`config.mk`:
```
export PLATFORM = asap7
export DESIGN_NAME = adder_operand_loader
export DESIGN_NICKNAME = d
export VERILOG_FILES = /design/src/rtl/adder_operand_loader.sv
export SDC_FILE = /design/constraint.sdc
export NUM_CORES = 1
export LEC_CHECK = 0
export BUFFER_PORTS_ARGS = -buffer_cell BUFx2_ASAP7_75t_R
export CELL_PAD_IN_SITES_DETAIL_PLACEMENT = 1
export CELL_PAD_IN_SITES_GLOBAL_PLACEMENT = 1
export CORE_UTILIZATION = 47
export CORNER = TC
export CTS_BUF_LIST = BUFx4_ASAP7_75t_R
export CTS_CLUSTER_DIAMETER = 8
export CTS_CLUSTER_SIZE = 8
export DETAILED_ROUTE_END_ITERATION = 7
export PLACE_DENSITY_LB_ADDON = 0.1
export SLEW_MARGIN = 20
export SYNTH_ARGS = -nofsm -noshare
export SYNTH_HDL_FRONTEND = slang
export SYNTH_SLANG_ARGS = --single-unit
```
`constraint.sdc`:
```
# times in ps, capacitances in fF
create_clock -name clk -period 510 [get_ports clk]
set_clock_uncertainty 20 [all_clocks]
set_input_delay 102 -clock clk [delete_from_list [all_inputs] [get_ports clk]]
set_output_delay 102 -clock clk [all_outputs]
set_load 5 [all_outputs]
```
`src/rtl/adder_operand_loader.sv`:
```
// Byte-stream loader that assembles four 8-bit operands and holds them for the adder core.
// Define ADDER_OPERAND_CHECKSUM_EN to require a trailing XOR checksum byte per set.
module adder_operand_loader (
  input  logic       clk,
  input  logic       reset,
  input  logic [7:0] in_data,
  input  logic       in_valid,
  output logic       in_ready,
  output logic [7:0] a,
  output logic [7:0] b,
  output logic [7:0] c,
  output logic [7:0] d,
  output logic       ops_valid,
  input  logic       ops_ready,
  output logic [7:0] set_count,
  output logic       chk_err
);

`ifdef ADDER_OPERAND_CHECKSUM_EN
  typedef enum logic [1:0] {StFill = 2'd0, StCheck = 2'd1, StPresent = 2'd2} state_e;
`else
  typedef enum logic [1:0] {StFill = 2'd0, StPresent = 2'd2} state_e;
`endif

  state_e     state_q, state_d;
  logic [1:0] idx_q, idx_d;
  logic [7:0] a_q, b_q, c_q, d_q;
  logic [7:0] cnt_q, cnt_d;
  logic       ops_valid_q;
  logic       chk_err_q, chk_err_d;
  logic       wr_en;
  logic       accept;

  // Ready is forced low while reset is held so nothing is taken during reset.
  always_comb begin
    in_ready = 1'b0;
    if (!reset) begin
`ifdef ADDER_OPERAND_CHECKSUM_EN
      in_ready = (state_q == StFill) || (state_q == StCheck);
`else
      in_ready = (state_q == StFill);
`endif
    end
  end

  assign accept = in_valid && in_ready;

  always_comb begin
    state_d   = state_q;
    idx_d     = idx_q;
    cnt_d     = cnt_q;
    wr_en     = 1'b0;
    chk_err_d = 1'b0;
    case (state_q)
      StFill: begin
        if (accept) begin
          wr_en = 1'b1;
          idx_d = idx_q + 2'd1;
          if (idx_q == 2'd3) begin
`ifdef ADDER_OPERAND_CHECKSUM_EN
            state_d = StCheck;
`else
            state_d = StPresent;
`endif
          end
        end
      end
`ifdef ADDER_OPERAND_CHECKSUM_EN
      StCheck: begin
        if (accept) begin
          if (in_data == (a_q ^ b_q ^ c_q ^ d_q)) begin
            state_d = StPresent;
          end else begin
            state_d   = StFill;
            chk_err_d = 1'b1;
          end
        end
      end
`endif
      StPresent: begin
        if (ops_ready) begin
          state_d = StFill;
          cnt_d   = cnt_q + 8'd1;
        end
      end
      default: state_d = StFill;
    endcase
  end

  always_ff @(posedge clk or posedge reset) begin
    if (reset) begin
      state_q     <= StFill;
      idx_q       <= 2'd0;
      cnt_q       <= 8'd0;
      ops_valid_q <= 1'b0;
      chk_err_q   <= 1'b0;
    end else begin
      state_q     <= state_d;
      idx_q       <= idx_d;
      cnt_q       <= cnt_d;
      ops_valid_q <= (state_d == StPresent);
      chk_err_q   <= chk_err_d;
    end
  end

  always_ff @(posedge clk or posedge reset) begin
    if (reset) begin
      a_q <= 8'd0;
      b_q <= 8'd0;
      c_q <= 8'd0;
      d_q <= 8'd0;
    end else if (wr_en) begin
      case (idx_q)
        2'd0:    a_q <= in_data;
        2'd1:    b_q <= in_data;
        2'd2:    c_q <= in_data;
        default: d_q <= in_data;
      endcase
    end
  end

  assign a         = a_q;
  assign b         = b_q;
  assign c         = c_q;
  assign d         = d_q;
  assign ops_valid = ops_valid_q;
  assign set_count = cnt_q;
  assign chk_err   = chk_err_q;

endmodule

```
### Word-level counts from Yosys, hierarchy flattened

Index checks and enable logic that the tools add are counted.
Widths: inputs -> output; s select.

| storage, ports and cells | value |
|---|---|
| register bits | 45 |
| bits of input ports | 12 |
| output and inout bits | 43 |
| word-level logic and storage cells | 33 |

| cells by class | value |
|---|---|
| add/sub/neg operators | 2 |
| equal/unequal tests | 5 |
| mux-type cells | 7 |
| bitwise operators | 1 |
| reduce and logical (&&, ||, !) cells | 10 |

Operator list:

| kind | count |
|---|---|
| $reduce_and 2->1 | 6 |
| $add 8x1->8 const B | 1 |
| $eq 2x2->1 const B | 4 |
| $mux 2 | 3 |
| $logic_not 2->1 | 2 |
| $pmux 2 s2 | 1 |
| $mux 1 | 3 |
| $reduce_or 3->1 | 1 |
| $add 2x1->2 const B | 1 |
| $eq 2x1->1 const B | 1 |
| $logic_and 1x1->1 | 1 |
| $not 1->1 | 1 |

### Logic depth before layout (Yosys ltp)

Gate-level depths: netlist of the first run.

| logic depth | value |
|---|---|
| depth in word-level cells | 6 |
| gate-level depth with buffers | 7 |
| mapped depth without buffers | 4 |

### Least setup slack after synthesis of the first run

Ideal clock, no wire load.

| timing path | value |
|---|---|
| path kind | input-to-output |
| from | input port reset |
| to | output port in_ready |
| arrival time | 296.9 ps |
| data required time | 388.0 ps |
| setup slack | 91.1 ps |
| cell stages on the path | 2 |
| buffers on the path | 0 |
| cells stage by stage | INVx1 -> AND2x2 |

| on the way | value |
|---|---|
| cells in the longest elaborated chain, start to end | 1 |

Ends and longest elaborated chain:

| element | RTL line | text |
|---|---|---|
| start: declaration | 5 | `input logic reset,` |
| $mux 1 | 37 | `if (!reset) begin` |
| end: declaration | 8 | `output logic in_ready,` |

Every way passes these cells.

==> run_summary.xml, run 1 <==
<?xml version="1.0" encoding="UTF-8"?>
<metrics>
  <group name="cts">
    <metric name="cts-htree-levels" unit="">2</metric>
    <metric name="clock_latency" unit="ps">56</metric>
    <metric name="clock_tree.buffer_depth" unit="">2</metric>
    <metric name="numClockSinks" unit="">43</metric>
    <metric name="postCtsResizedCells" unit="">0</metric>
    <metric name="cts_buffers" unit="">5</metric>
    <metric name="clock_pin_slew_on_the_worst_setup_and_hold_paths" unit="ps">22</metric>
    <metric name="holdBufCountCts" unit="">0</metric>
    <metric name="root_buffer" unit="">BUFx4</metric>
    <metric name="post_cts.repair.setup_buffers" unit="">0</metric>
    <metric name="tritoncts_clock_tree" unit="">done</metric>
  </group>
  <group name="floorplanning">
    <metric name="initial_core_util" unit="">0.491</metric>
    <metric name="die_footprint" unit="sq um">96.7</metric>
    <metric name="boundaryPins" unit="">55</metric>
    <metric name="floorplan.die.width" unit="um">9.83</metric>
    <metric name="core.rowCount" unit="">28</metric>
    <metric name="core_area" unit="sq um">58.8</metric>
    <metric name="die_h" unit="um">9.83</metric>
  </group>
  <group name="global_routing">
    <metric name="grt_pass1_vias" unit="">1750</metric>
    <metric name="grt_max_degree" unit="">45</metric>
    <metric name="global_route_wire_length_before_repair" unit="um">825</metric>
    <metric name="overflow" unit="">0</metric>
    <metric name="track_usage" unit="">0.0674</metric>
  </group>
  <group name="logic_synthesis">
    <metric name="ys_warn_count" unit="">1</metric>
    <metric name="synth_xor_xnor_area_share" unit="">0.0455</metric>
    <metric name="main_combinational_cell_family_by_area_after_synthesis" unit="">simple AND/OR/NAND/NOR gates</metric>
    <metric name="synth.cell_area" unit="sq um">28.8</metric>
    <metric name="synth_seq_area_share" unit="">0.565</metric>
    <metric name="synth_top_area_frac" unit="">0.565</metric>
    <metric name="netlist-cell-type-count" unit="">21</metric>
    <metric name="synth_compound_gate_area_share" unit="">0.124</metric>
    <metric name="yosys-top-cells-area" unit="">DFFASRHQNx1 57%, OA21x2 11%, NAND2x1 10%, INVx1 6.7%, XNOR2x2 3.3%</metric>
    <metric name="synth_area_leader_cell" unit="">DFFASRHQNx1</metric>
    <metric name="post_synthesis_share_of_cell_area_spent_on_full_adders_half_adders_and_majority_gates" unit="">0</metric>
    <metric name="syn_inst" unit="">191</metric>
    <metric name="synth_simple_gate_area_frac" unit="">0.151</metric>
    <metric name="post_synthesis_average_cell_area" unit="sq um">0.151</metric>
    <metric name="yosys_register_bits" unit="">43</metric>
  </group>
  <group name="place">
    <metric name="port-buffer-count" unit="">53</metric>
    <metric name="place_hpwl" unit="um">395</metric>
    <metric name="routability_driven_placement_congestion_ratio" unit="">0.507</metric>
  </group>
  <group name="critical_path">
    <metric name="timing.setup.critical_path_class" unit="">flop to output port</metric>
    <metric name="crit_buf_inv" unit="">1</metric>
    <metric name="reg2reg_to" unit="">a[6]</metric>
    <metric name="required" unit="ps">388</metric>
    <metric name="r2r_cells" unit="">4</metric>
    <metric name="cp_cell_sequence" unit="">AND2x2, BUFx2</metric>
    <metric name="crit_slowest_cell" unit="">DFFASRHQNx1</metric>
    <metric name="critical_path.top_delay_family" unit="">flip-flops</metric>
    <metric name="setup.worst_path.end_class" unit="">output port</metric>
    <metric name="slowest_delay" unit="ps">92</metric>
    <metric name="worst_path_arrival_time" unit="ps">213</metric>
    <metric name="setup.worst_path.start_class" unit="">flop</metric>
    <metric name="timing.rr.start" unit="">ops_valid</metric>
    <metric name="timing.critical_path.fanout_max" unit="">7</metric>
    <metric name="ff2ff_setup_slack" unit="ps">205</metric>
  </group>
  <group name="detailed_routing">
    <metric name="drtAntennaViolNets" unit="">0</metric>
    <metric name="m4WireLength" unit="um">49</metric>
    <metric name="maxUsedRoutingLayer" unit="">M5</metric>
    <metric name="drc_errors" unit="">0</metric>
    <metric name="detailroute.wirelength.m3" unit="um">245</metric>
    <metric name="drt_wl_total" unit="um">520</metric>
    <metric name="m2_length" unit="um">196</metric>
    <metric name="routed_len_inst" unit="um">1.53</metric>
    <metric name="via_count" unit="">1862</metric>
    <metric name="drt-vias-per-instance" unit="">5.48</metric>
    <metric name="drtPass1Iterations" unit="">3</metric>
    <metric name="dr.first_iter.drc_count" unit="">39</metric>
  </group>
  <group name="cells_and_area">
    <metric name="commonest_non_fill_non_tap_cell_in_the_layout" unit="">BUFx2</metric>
    <metric name="final_core_util" unit="">0.608</metric>
    <metric name="layout.nets" unit="">296</metric>
    <metric name="mostFrequentLayoutCells" unit="">53 x BUFx2, 43 x INVx1, 43 x DFFASRHQNx1, 43 x TIEHIx1, 33 x NAND2x1</metric>
    <metric name="drive_above_1_share" unit="">0.373</metric>
    <metric name="layout-area-overhead-vs-synth" unit="%">23.9</metric>
    <metric name="antenna-diode-count" unit="">0</metric>
  </group>
  <group name="timing">
    <metric name="setup_tns" unit="ps">0</metric>
    <metric name="rsz_0062_raised_after_global_routing" unit="">no</metric>
    <metric name="finalHoldViolations" unit="">0</metric>
    <metric name="report.final.slew_viol_count" unit="">0</metric>
    <metric name="timing.final.setup_violations" unit="">0</metric>
    <metric name="worst_slew_margin_rel" unit="">0.521</metric>
    <metric name="layout_worst_path_cycle_share" unit="">0.656</metric>
    <metric name="worst-slew-pin-transition" unit="ps">153</metric>
    <metric name="period_minus_slack" unit="ps">335</metric>
    <metric name="timing.fmax" unit="GHz">2.99</metric>
  </group>
  <group name="worst_hold_path">
    <metric name="hold_class" unit="">input pin to flop</metric>
    <metric name="timing.hold.worst_endpoint" unit="">ops_valid</metric>
    <metric name="min_delay_path_depth" unit="">2</metric>
    <metric name="hp-start" unit="">ops_ready</metric>
  </group>
  <group name="power">
    <metric name="leakagePower" unit="nW">21.8</metric>
    <metric name="p_int" unit="mW">0.307</metric>
    <metric name="power-per-cell-area" unit="nW/um^2">14800</metric>
    <metric name="sw_frac_of_total" unit="">0.418</metric>
    <metric name="power.net_switching" unit="mW">0.221</metric>
    <metric name="share_clk_of_total_power" unit="">0.093</metric>
    <metric name="comb_power_share" unit="">0.503</metric>
    <metric name="worst_ir_drop_vdd" unit="uV">2380</metric>
    <metric name="seq_power_share" unit="">0.405</metric>
  </group>
  <group name="job">
    <metric name="cap_violations" unit="">0</metric>
  </group>
  <group name="outcome">
    <metric name="outcome" unit="">finished clean</metric>
  </group>
</metrics>
==> Yosys cell counts <==
master and instances:
INVx1 44, DFFASRHQNx1 43, NAND2x1 33, OA21x2 32, XNOR2x2 6, BUFx6f 5, AND2x2 4, OR5x1 4
BUFx3 3, OR4x1 3, OAI21x1 2, OR3x1 2, XNOR2x1 2, AND3x1 1, AO21x1 1, BUFx2 1
BUFx4f 1, INVx4 1, OR2x2 1, TIEHIx1 1, TIELOx1 1
==> power by group through the flow <==
| stage | Clock [mW] | Combinational (mW) | Sequential [mW] |
|---|---|---|---|
| 3_3_place_gp | 0 | 0.264 | 0.217 |
| 3_5_place_dp | 0 | 0.268 | 0.216 |
| 2_1_floorplan | 0 | 0.213 | 0.209 |
| 4_1_cts | 0.0501 | 0.269 | 0.214 |
| 5_1_grt | 0.0529 | 0.276 | 0.218 |
| 6_report | 0.0489 | 0.265 | 0.214 |
==> area by class of cell <==
class	count	area, sq um
timing repair buffer	54	3.95
clock buffer	5	0.510
inverter	45	2.03
fill	473	23.1
tie	44	1.92
multi-input combinational	91	9.26
tap	56	1.63
sequential	43	16.3
clock inverter	2	0.117
==> stage by stage <==
| stage | instance area [sq um] | hold slack [ps] | std cells | worst slack, ps | power [mW] |
|---|---|---|---|---|---|
| after detailed placement | 35.1 | 46.8 | 333 | 172 | 0.485 |
| after global placement | 35.1 | 46.5 | 333 | 175 | 0.481 |
| final | 35.7 | 36.6 | 340 | 175 | 0.528 |
| after floorplan | 30.7 | 48.5 | 233 | 91.1 | 0.422 |
| after CTS | 35.7 | 35.8 | 340 | 174 | 0.533 |
| after global routing | 35.7 | 34.5 | 340 | 170 | 0.547 |
==> worst max-delay path by stage <==
stage | from | end | slack, ps | cells past startpoint
detailed placement | in_valid | d[4] | 172 | 5
CTS | ops_valid | in_ready | 174 | 2
global placement | in_valid | d[3] | 175 | 5
finish | ops_valid | in_ready | 175 | 2
floorplan | reset | in_ready | 91 | 2
global route | ops_valid | in_ready | 170 | 2
==> registers in the layout (all words and copies together), names as in the netlist <==
name       flops
a              8
b              8
c              8
d              8
set_count      8
idx_q          2
ops_valid      1
==> layer usage <==
metal | GRT usage | vias to the layer above
M7 | 0 | -
M5 | 0.0330 | 0
M4 | 0.0241 | 36
M6 | 0 | 0
M2 | 0.149 | 993
M1 | - | 710
M3 | 0.127 | 123
==> cell families (layout without fill, tap and decap cells) <==
| logic type | count (synthesis) | after routing |
|---|---|---|
| simple gates | 48 | 48 |
| compound gates | 35 | 35 |
| buf+inv | 55 | 106 |
| xor+xnor | 8 | 8 |
| flops | 43 | 43 |
| other cells | 2 | 44 |
Note: power is estimated with default switching activity, not from simulation.
==> run 2: changes to the inputs <==
--- a/config.mk
+++ b/config.mk
@@ -8,7 +8,7 @@
 export BUFFER_PORTS_ARGS = -buffer_cell BUFx2_ASAP7_75t_R
 export CELL_PAD_IN_SITES_DETAIL_PLACEMENT = 1
 export CELL_PAD_IN_SITES_GLOBAL_PLACEMENT = 1
-export CORE_UTILIZATION = 47
+export CORE_UTILIZATION = 40
 export CORNER = TC
 export CTS_BUF_LIST = BUFx4_ASAP7_75t_R
 export CTS_CLUSTER_DIAMETER = 8
==> constraint.sdc (replaced) <==
# times in ps, capacitances in fF
create_clock -name clk -period 280 [get_ports clk]
set_clock_uncertainty 20 [all_clocks]
set_input_delay 56 -clock clk [delete_from_list [all_inputs] [get_ports clk]]
set_output_delay 56 -clock clk [all_outputs]
set_load 5 [all_outputs]
==> run_summary.xml, run 2 (synthesis results as in run 1) <==
<?xml version="1.0" encoding="UTF-8"?>
<metrics>
  <group name="power">
    <metric name="worst_ir_drop_vdd" unit="uV">4440</metric>
    <metric name="finalPower" unit="mW">0.978</metric>
    <metric name="power-per-cell-area" unit="nW/um^2">26500</metric>
    <metric name="leakagePower" unit="nW">23.9</metric>
  </group>
  <group name="global_routing">
    <metric name="overflow" unit="">0</metric>
    <metric name="global_route_wire_length_before_repair" unit="um">867</metric>
    <metric name="grt_pass1_vias" unit="">1878</metric>
    <metric name="track_usage" unit="">0.0619</metric>
    <metric name="grt_max_degree" unit="">26</metric>
  </group>
  <group name="cts">
    <metric name="root_buffer" unit="">BUFx4</metric>
    <metric name="cts_buffers" unit="">5</metric>
    <metric name="numClockSinks" unit="">43</metric>
    <metric name="clock_latency" unit="ps">56</metric>
    <metric name="tritoncts_clock_tree" unit="">done</metric>
    <metric name="clock_pin_slew_on_the_worst_setup_and_hold_paths" unit="ps">26</metric>
    <metric name="cts-htree-levels" unit="">2</metric>
    <metric name="postCtsResizedCells" unit="">0</metric>
    <metric name="clock_tree.buffer_depth" unit="">2</metric>
  </group>
  <group name="critical_path">
    <metric name="required" unit="ps">204</metric>
    <metric name="slowest_delay" unit="ps">65</metric>
    <metric name="cp_cell_sequence" unit="">BUFx3, AND2x2, BUFx2</metric>
    <metric name="timing.setup.critical_path_class" unit="">flop to output port</metric>
    <metric name="setup.worst_path.start_class" unit="">flop</metric>
    <metric name="crit_slowest_cell" unit="">DFFASRHQNx1</metric>
    <metric name="crit_buf_inv" unit="">2</metric>
    <metric name="critical_path.top_delay_family" unit="">flip-flops</metric>
    <metric name="timing.critical_path.fanout_max" unit="">4</metric>
    <metric name="worst_path_arrival_time" unit="ps">195</metric>
    <metric name="setup.worst_path.end_class" unit="">output port</metric>
  </group>
  <group name="timing">
    <metric name="layout_worst_path_cycle_share" unit="">0.968</metric>
    <metric name="period_minus_slack" unit="ps">271</metric>
    <metric name="worst_slew_margin_rel" unit="">0.764</metric>
    <metric name="timing.fmax" unit="GHz">3.69</metric>
    <metric name="finalHoldViolations" unit="">0</metric>
    <metric name="timing.final.setup_violations" unit="">0</metric>
    <metric name="setup_ws_final" unit="ps">8.85</metric>
    <metric name="setup_tns" unit="ps">0</metric>
    <metric name="rsz_0062_raised_after_global_routing" unit="">no</metric>
    <metric name="whs" unit="ps">3.77</metric>
    <metric name="report.final.slew_viol_count" unit="">0</metric>
    <metric name="worst-slew-pin-transition" unit="ps">75.6</metric>
  </group>
  <group name="detailed_routing">
    <metric name="m4WireLength" unit="um">43</metric>
    <metric name="detailroute.wirelength.m3" unit="um">252</metric>
    <metric name="routed_len_inst" unit="um">1.51</metric>
    <metric name="drt_wl_total" unit="um">536</metric>
    <metric name="m2_length" unit="um">212</metric>
    <metric name="drc_errors" unit="">0</metric>
    <metric name="drtPass1Iterations" unit="">2</metric>
    <metric name="drtAntennaViolNets" unit="">0</metric>
    <metric name="via_count" unit="">1907</metric>
    <metric name="drt-vias-per-instance" unit="">5.37</metric>
    <metric name="dr.first_iter.drc_count" unit="">29</metric>
  </group>
  <group name="place">
    <metric name="placedCellCount" unit="">345</metric>
    <metric name="routability_driven_placement_congestion_ratio" unit="">0.512</metric>
    <metric name="post_dp_cell_area" unit="sq um">36.0</metric>
    <metric name="port-buffer-count" unit="">53</metric>
    <metric name="place_hpwl" unit="um">390</metric>
    <metric name="post-place-ws" unit="ps">16.0</metric>
  </group>
  <group name="cells_and_area">
    <metric name="mostFrequentLayoutCells" unit="">54 x BUFx2, 43 x INVx1, 43 x DFFASRHQNx1, 43 x TIEHIx1, 33 x NAND2x1</metric>
    <metric name="finalInstanceArea" unit="sq um">36.9</metric>
    <metric name="commonest_non_fill_non_tap_cell_in_the_layout" unit="">BUFx2</metric>
    <metric name="antenna-diode-count" unit="">0</metric>
    <metric name="final_core_util" unit="">0.523</metric>
    <metric name="layout-area-overhead-vs-synth" unit="%">28.0</metric>
    <metric name="drive_above_1_share" unit="">0.392</metric>
    <metric name="instances_no_fill" unit="">355</metric>
    <metric name="fill_cells" unit="">522</metric>
    <metric name="layout.nets" unit="">304</metric>
  </group>
  <group name="job">
    <metric name="cap_violations" unit="">0</metric>
  </group>
  <group name="outcome">
    <metric name="outcome" unit="">finished clean</metric>
  </group>
  <group name="floorplanning">
    <metric name="core.rowCount" unit="">31</metric>
    <metric name="core_area" unit="sq um">70.5</metric>
    <metric name="die_footprint" unit="sq um">110</metric>
    <metric name="floorplan.die.width" unit="um">10.5</metric>
    <metric name="die_h" unit="um">10.5</metric>
    <metric name="boundaryPins" unit="">55</metric>
    <metric name="initial_core_util" unit="">0.409</metric>
  </group>
  <group name="worst_hold_path">
    <metric name="hold_class" unit="">input pin to flop</metric>
  </group>
</metrics>
==> run 2: cell types whose count changed in the layout (fill, tap and decap cells not counted) <==
cell    change
BUFx3       +3
INVx4       +1
BUFx2       +1
BUFx6f      +4
==> run 2: area by class of cell <==
type / instances / area, sq um / area share
sequential: 43 / 16.3 / 0.442
clock inverter: 3 / 0.204 / 0.00553
clock buffer: 5 / 0.510 / 0.0138
multi-input combinational: 91 / 9.26 / 0.251
timing repair buffer: 62 / 4.87 / 0.132
inverter: 45 / 2.03 / 0.0549
tie: 44 / 1.92 / 0.0522
tap: 62 / 1.81 / 0.0490
==> run 2: worst reg2reg max path, stage delays in order (launching register included) <==
cell and delay, ps:
DFFASRHQNx1 63, BUFx3 27, INVx4 10, OR5x1 50, BUFx6f 32, NAND2x1 21
OA21x2 23
==> run 2: worst paths after layout <==
check,startpoint,to,slack (ps),cells after the start
min reg2reg,set_count[7],set_count[7],46,2
max in group asynchronous,reset,b[5],196,3
max,ops_valid,in_ready,9,3
min in group asynchronous,reset,b[4],11,3
max reg2reg,ops_valid,d[1],20,6
min,in_data[0],c[0],4,2
==> run 2: layer usage <==
metal	vias to the layer above	share of wire	track usage
M1	726	-	-
M4	32	0.080	0.0290
M2	1067	0.40	0.130
M3	82	0.47	0.120
M7	-	0	0
M5	0	0.050	0.0260
M6	0	0	0
==> run 2: where the power goes <==
part	internal (mW)	switching (mW)	leakage, nW	total [mW]
clock	0.0360	0.0611	0.801	0.0971
sequential	0.315	0.0685	8.08	0.384
combinational	0.218	0.278	15.0	0.497
==> run 2: repair_timing <==
action,CTS,global route
setup endpoints to repair,1,0
setup buffers,1,0
hold endpoints to repair,1,0
hold buffers,1,0
==> run 3: changes to the inputs <==
==> constraint.sdc (replaced) <==
# times in ps, capacitances in fF
create_clock -name clk -period 280 [get_ports clk]
set_clock_uncertainty 20 [all_clocks]
set_input_delay 56 -clock clk [delete_from_list [all_inputs] [get_ports clk]]
set_output_delay 56 -clock clk [all_outputs]
set_load 10 [all_outputs]
==> run_summary.xml, run 3 (synthesis results as in run 1) <==
<?xml version="1.0" encoding="UTF-8"?>
<metrics>
  <group name="outcome">
    <metric name="outcome" unit="">finished clean</metric>
  </group>
  <group name="cells_and_area">
    <metric name="antenna-diode-count" unit="">0</metric>
    <metric name="drive_above_1_share" unit="">0.397</metric>
    <metric name="layout-area-overhead-vs-synth" unit="%">28.9</metric>
    <metric name="layout.nets" unit="">306</metric>
    <metric name="commonest_non_fill_non_tap_cell_in_the_layout" unit="">BUFx2</metric>
    <metric name="mostFrequentLayoutCells" unit="">52 x BUFx2, 43 x INVx1, 43 x DFFASRHQNx1, 43 x TIEHIx1, 33 x NAND2x1</metric>
    <metric name="finalInstanceArea" unit="sq um">37.2</metric>
  </group>
  <group name="cts">
    <metric name="clock_latency" unit="ps">57</metric>
    <metric name="clock_tree.buffer_depth" unit="">2</metric>
    <metric name="numClockSinks" unit="">43</metric>
    <metric name="cts_buffers" unit="">5</metric>
    <metric name="tritoncts_clock_tree" unit="">done</metric>
    <metric name="clock_pin_slew_on_the_worst_setup_and_hold_paths" unit="ps">26</metric>
    <metric name="cts-htree-levels" unit="">2</metric>
    <metric name="root_buffer" unit="">BUFx4</metric>
  </group>
  <group name="detailed_routing">
    <metric name="via_count" unit="">1885</metric>
    <metric name="dr.first_iter.drc_count" unit="">30</metric>
    <metric name="drtAntennaViolNets" unit="">0</metric>
    <metric name="drt-vias-per-instance" unit="">5.28</metric>
    <metric name="routed_len_inst" unit="um">1.47</metric>
    <metric name="drtPass1Iterations" unit="">3</metric>
    <metric name="maxUsedRoutingLayer" unit="">M5</metric>
    <metric name="drc_errors" unit="">0</metric>
    <metric name="drt_wl_total" unit="um">526</metric>
    <metric name="m4WireLength" unit="um">40</metric>
    <metric name="detailroute.wirelength.m3" unit="um">242</metric>
    <metric name="m2_length" unit="um">215</metric>
  </group>
  <group name="floorplanning">
    <metric name="initial_core_util" unit="">0.409</metric>
    <metric name="floorplan.die.width" unit="um">10.5</metric>
    <metric name="die_footprint" unit="sq um">110</metric>
    <metric name="boundaryPins" unit="">55</metric>
    <metric name="core.rowCount" unit="">31</metric>
    <metric name="die_h" unit="um">10.5</metric>
    <metric name="core_area" unit="sq um">70.5</metric>
  </group>
  <group name="critical_path">
    <metric name="ff2ff_setup_slack" unit="ps">20</metric>
    <metric name="timing.rr.start" unit="">ops_valid</metric>
    <metric name="setup.worst_path.start_class" unit="">flop</metric>
    <metric name="required" unit="ps">204</metric>
    <metric name="timing.critical_path.fanout_max" unit="">4</metric>
    <metric name="reg2reg_to" unit="">d[2]</metric>
    <metric name="setup.worst_path.end_class" unit="">output port</metric>
    <metric name="worst_path_arrival_time" unit="ps">197</metric>
    <metric name="r2r_cells" unit="">6</metric>
    <metric name="timing.setup.critical_path_class" unit="">flop to output port</metric>
  </group>
  <group name="worst_hold_path">
    <metric name="timing.hold.worst_endpoint" unit="">c[7]</metric>
    <metric name="min_delay_path_depth" unit="">2</metric>
    <metric name="hold_class" unit="">input pin to flop</metric>
    <metric name="hp-start" unit="">in_data[7]</metric>
  </group>
  <group name="global_routing">
    <metric name="grt_max_degree" unit="">26</metric>
    <metric name="global_route_wire_length_before_repair" unit="um">835</metric>
    <metric name="track_usage" unit="">0.0591</metric>
    <metric name="overflow" unit="">0</metric>
    <metric name="grt_pass1_vias" unit="">1863</metric>
  </group>
  <group name="power">
    <metric name="leakagePower" unit="nW">24.3</metric>
    <metric name="power-per-cell-area" unit="nW/um^2">31000</metric>
    <metric name="finalPower" unit="mW">1.15</metric>
    <metric name="worst_ir_drop_vdd" unit="uV">5850</metric>
  </group>
  <group name="timing">
    <metric name="setup_tns" unit="ps">0</metric>
    <metric name="worst_slew_margin_rel" unit="">0.759</metric>
    <metric name="finalHoldViolations" unit="">0</metric>
    <metric name="rsz_0062_raised_after_global_routing" unit="">no</metric>
    <metric name="whs" unit="ps">3.15</metric>
    <metric name="timing.final.setup_violations" unit="">0</metric>
    <metric name="layout_worst_path_cycle_share" unit="">0.977</metric>
    <metric name="period_minus_slack" unit="ps">273</metric>
    <metric name="worst-slew-pin-transition" unit="ps">77.0</metric>
    <metric name="timing.fmax" unit="GHz">3.66</metric>
    <metric name="report.final.slew_viol_count" unit="">0</metric>
  </group>
  <group name="place">
    <metric name="port-buffer-count" unit="">53</metric>
    <metric name="place_hpwl" unit="um">383</metric>
    <metric name="post_dp_cell_area" unit="sq um">36.0</metric>
    <metric name="routability_driven_placement_congestion_ratio" unit="">0.517</metric>
  </group>
  <group name="job">
    <metric name="cap_violations" unit="">0</metric>
  </group>
</metrics>
## run 3: cell types whose count changed in the layout (fill, tap and decap cells not counted), sizes merged
cell  before  now
BUF       67   69
## run 3: final cells by class
type	count	area, sq um
inverter	45	2.03
tap	62	1.81
clock inverter	3	0.233
tie	44	1.92
multi-input combinational	91	9.26
sequential	43	16.3
clock buffer	5	0.510
fill	532	33.3
timing repair buffer	64	5.10
## run 3: timing repair
item	in CTS	in global routing
setup endpoints to repair	1	3
pin swaps	0	0
endpoints found under the hold margin	1	0
setup buffers	1	2
resized for setup	1	2
hold buffers	1	0
## run 3: how the worst max path moves through the flow
stage | start | to
6_report | ops_valid | in_ready
5_1_grt | ops_valid | in_ready
4_1_cts | set_count[3] | set_count[3]
3_5_place_dp | ops_ready | set_count[7]
3_3_place_gp | ops_ready | set_count[7]
2_1_floorplan | reset | in_ready
## run 3: report_power, final
part | switching (mW) | internal (mW) | total, mW
Clock | 0.0623 | 0.0372 | 0.0994
Sequential | 0.0682 | 0.315 | 0.383
Combinational | 0.445 | 0.226 | 0.671
Total | 0.576 | 0.578 | 1.15
## run 3: routing by layer
layer / vias up / global-route usage
M7: - / 0
M6: 0 / 0
M5: 0 / 0.0249
M4: 32 / 0.0268
M3: 79 / 0.111
M2: 1043 / 0.129
M1: 731 / -
## run 3: per-stage QoR
step	instances	util	setup slack (ps)
2_1_floorplan	233	-	18.8
3_3_place_gp	345	0.511	18.5
3_5_place_dp	345	0.511	16.5
4_1_cts	355	0.524	0.714
5_1_grt	357	0.527	1.17
6_report	357	0.527	6.53
## run 3: worst max-delay path: stages, from the launching register on
cell	delay (ps)
DFFASRHQNx1	65
BUFx3	27
AND2x2	22
BUFx4f	25
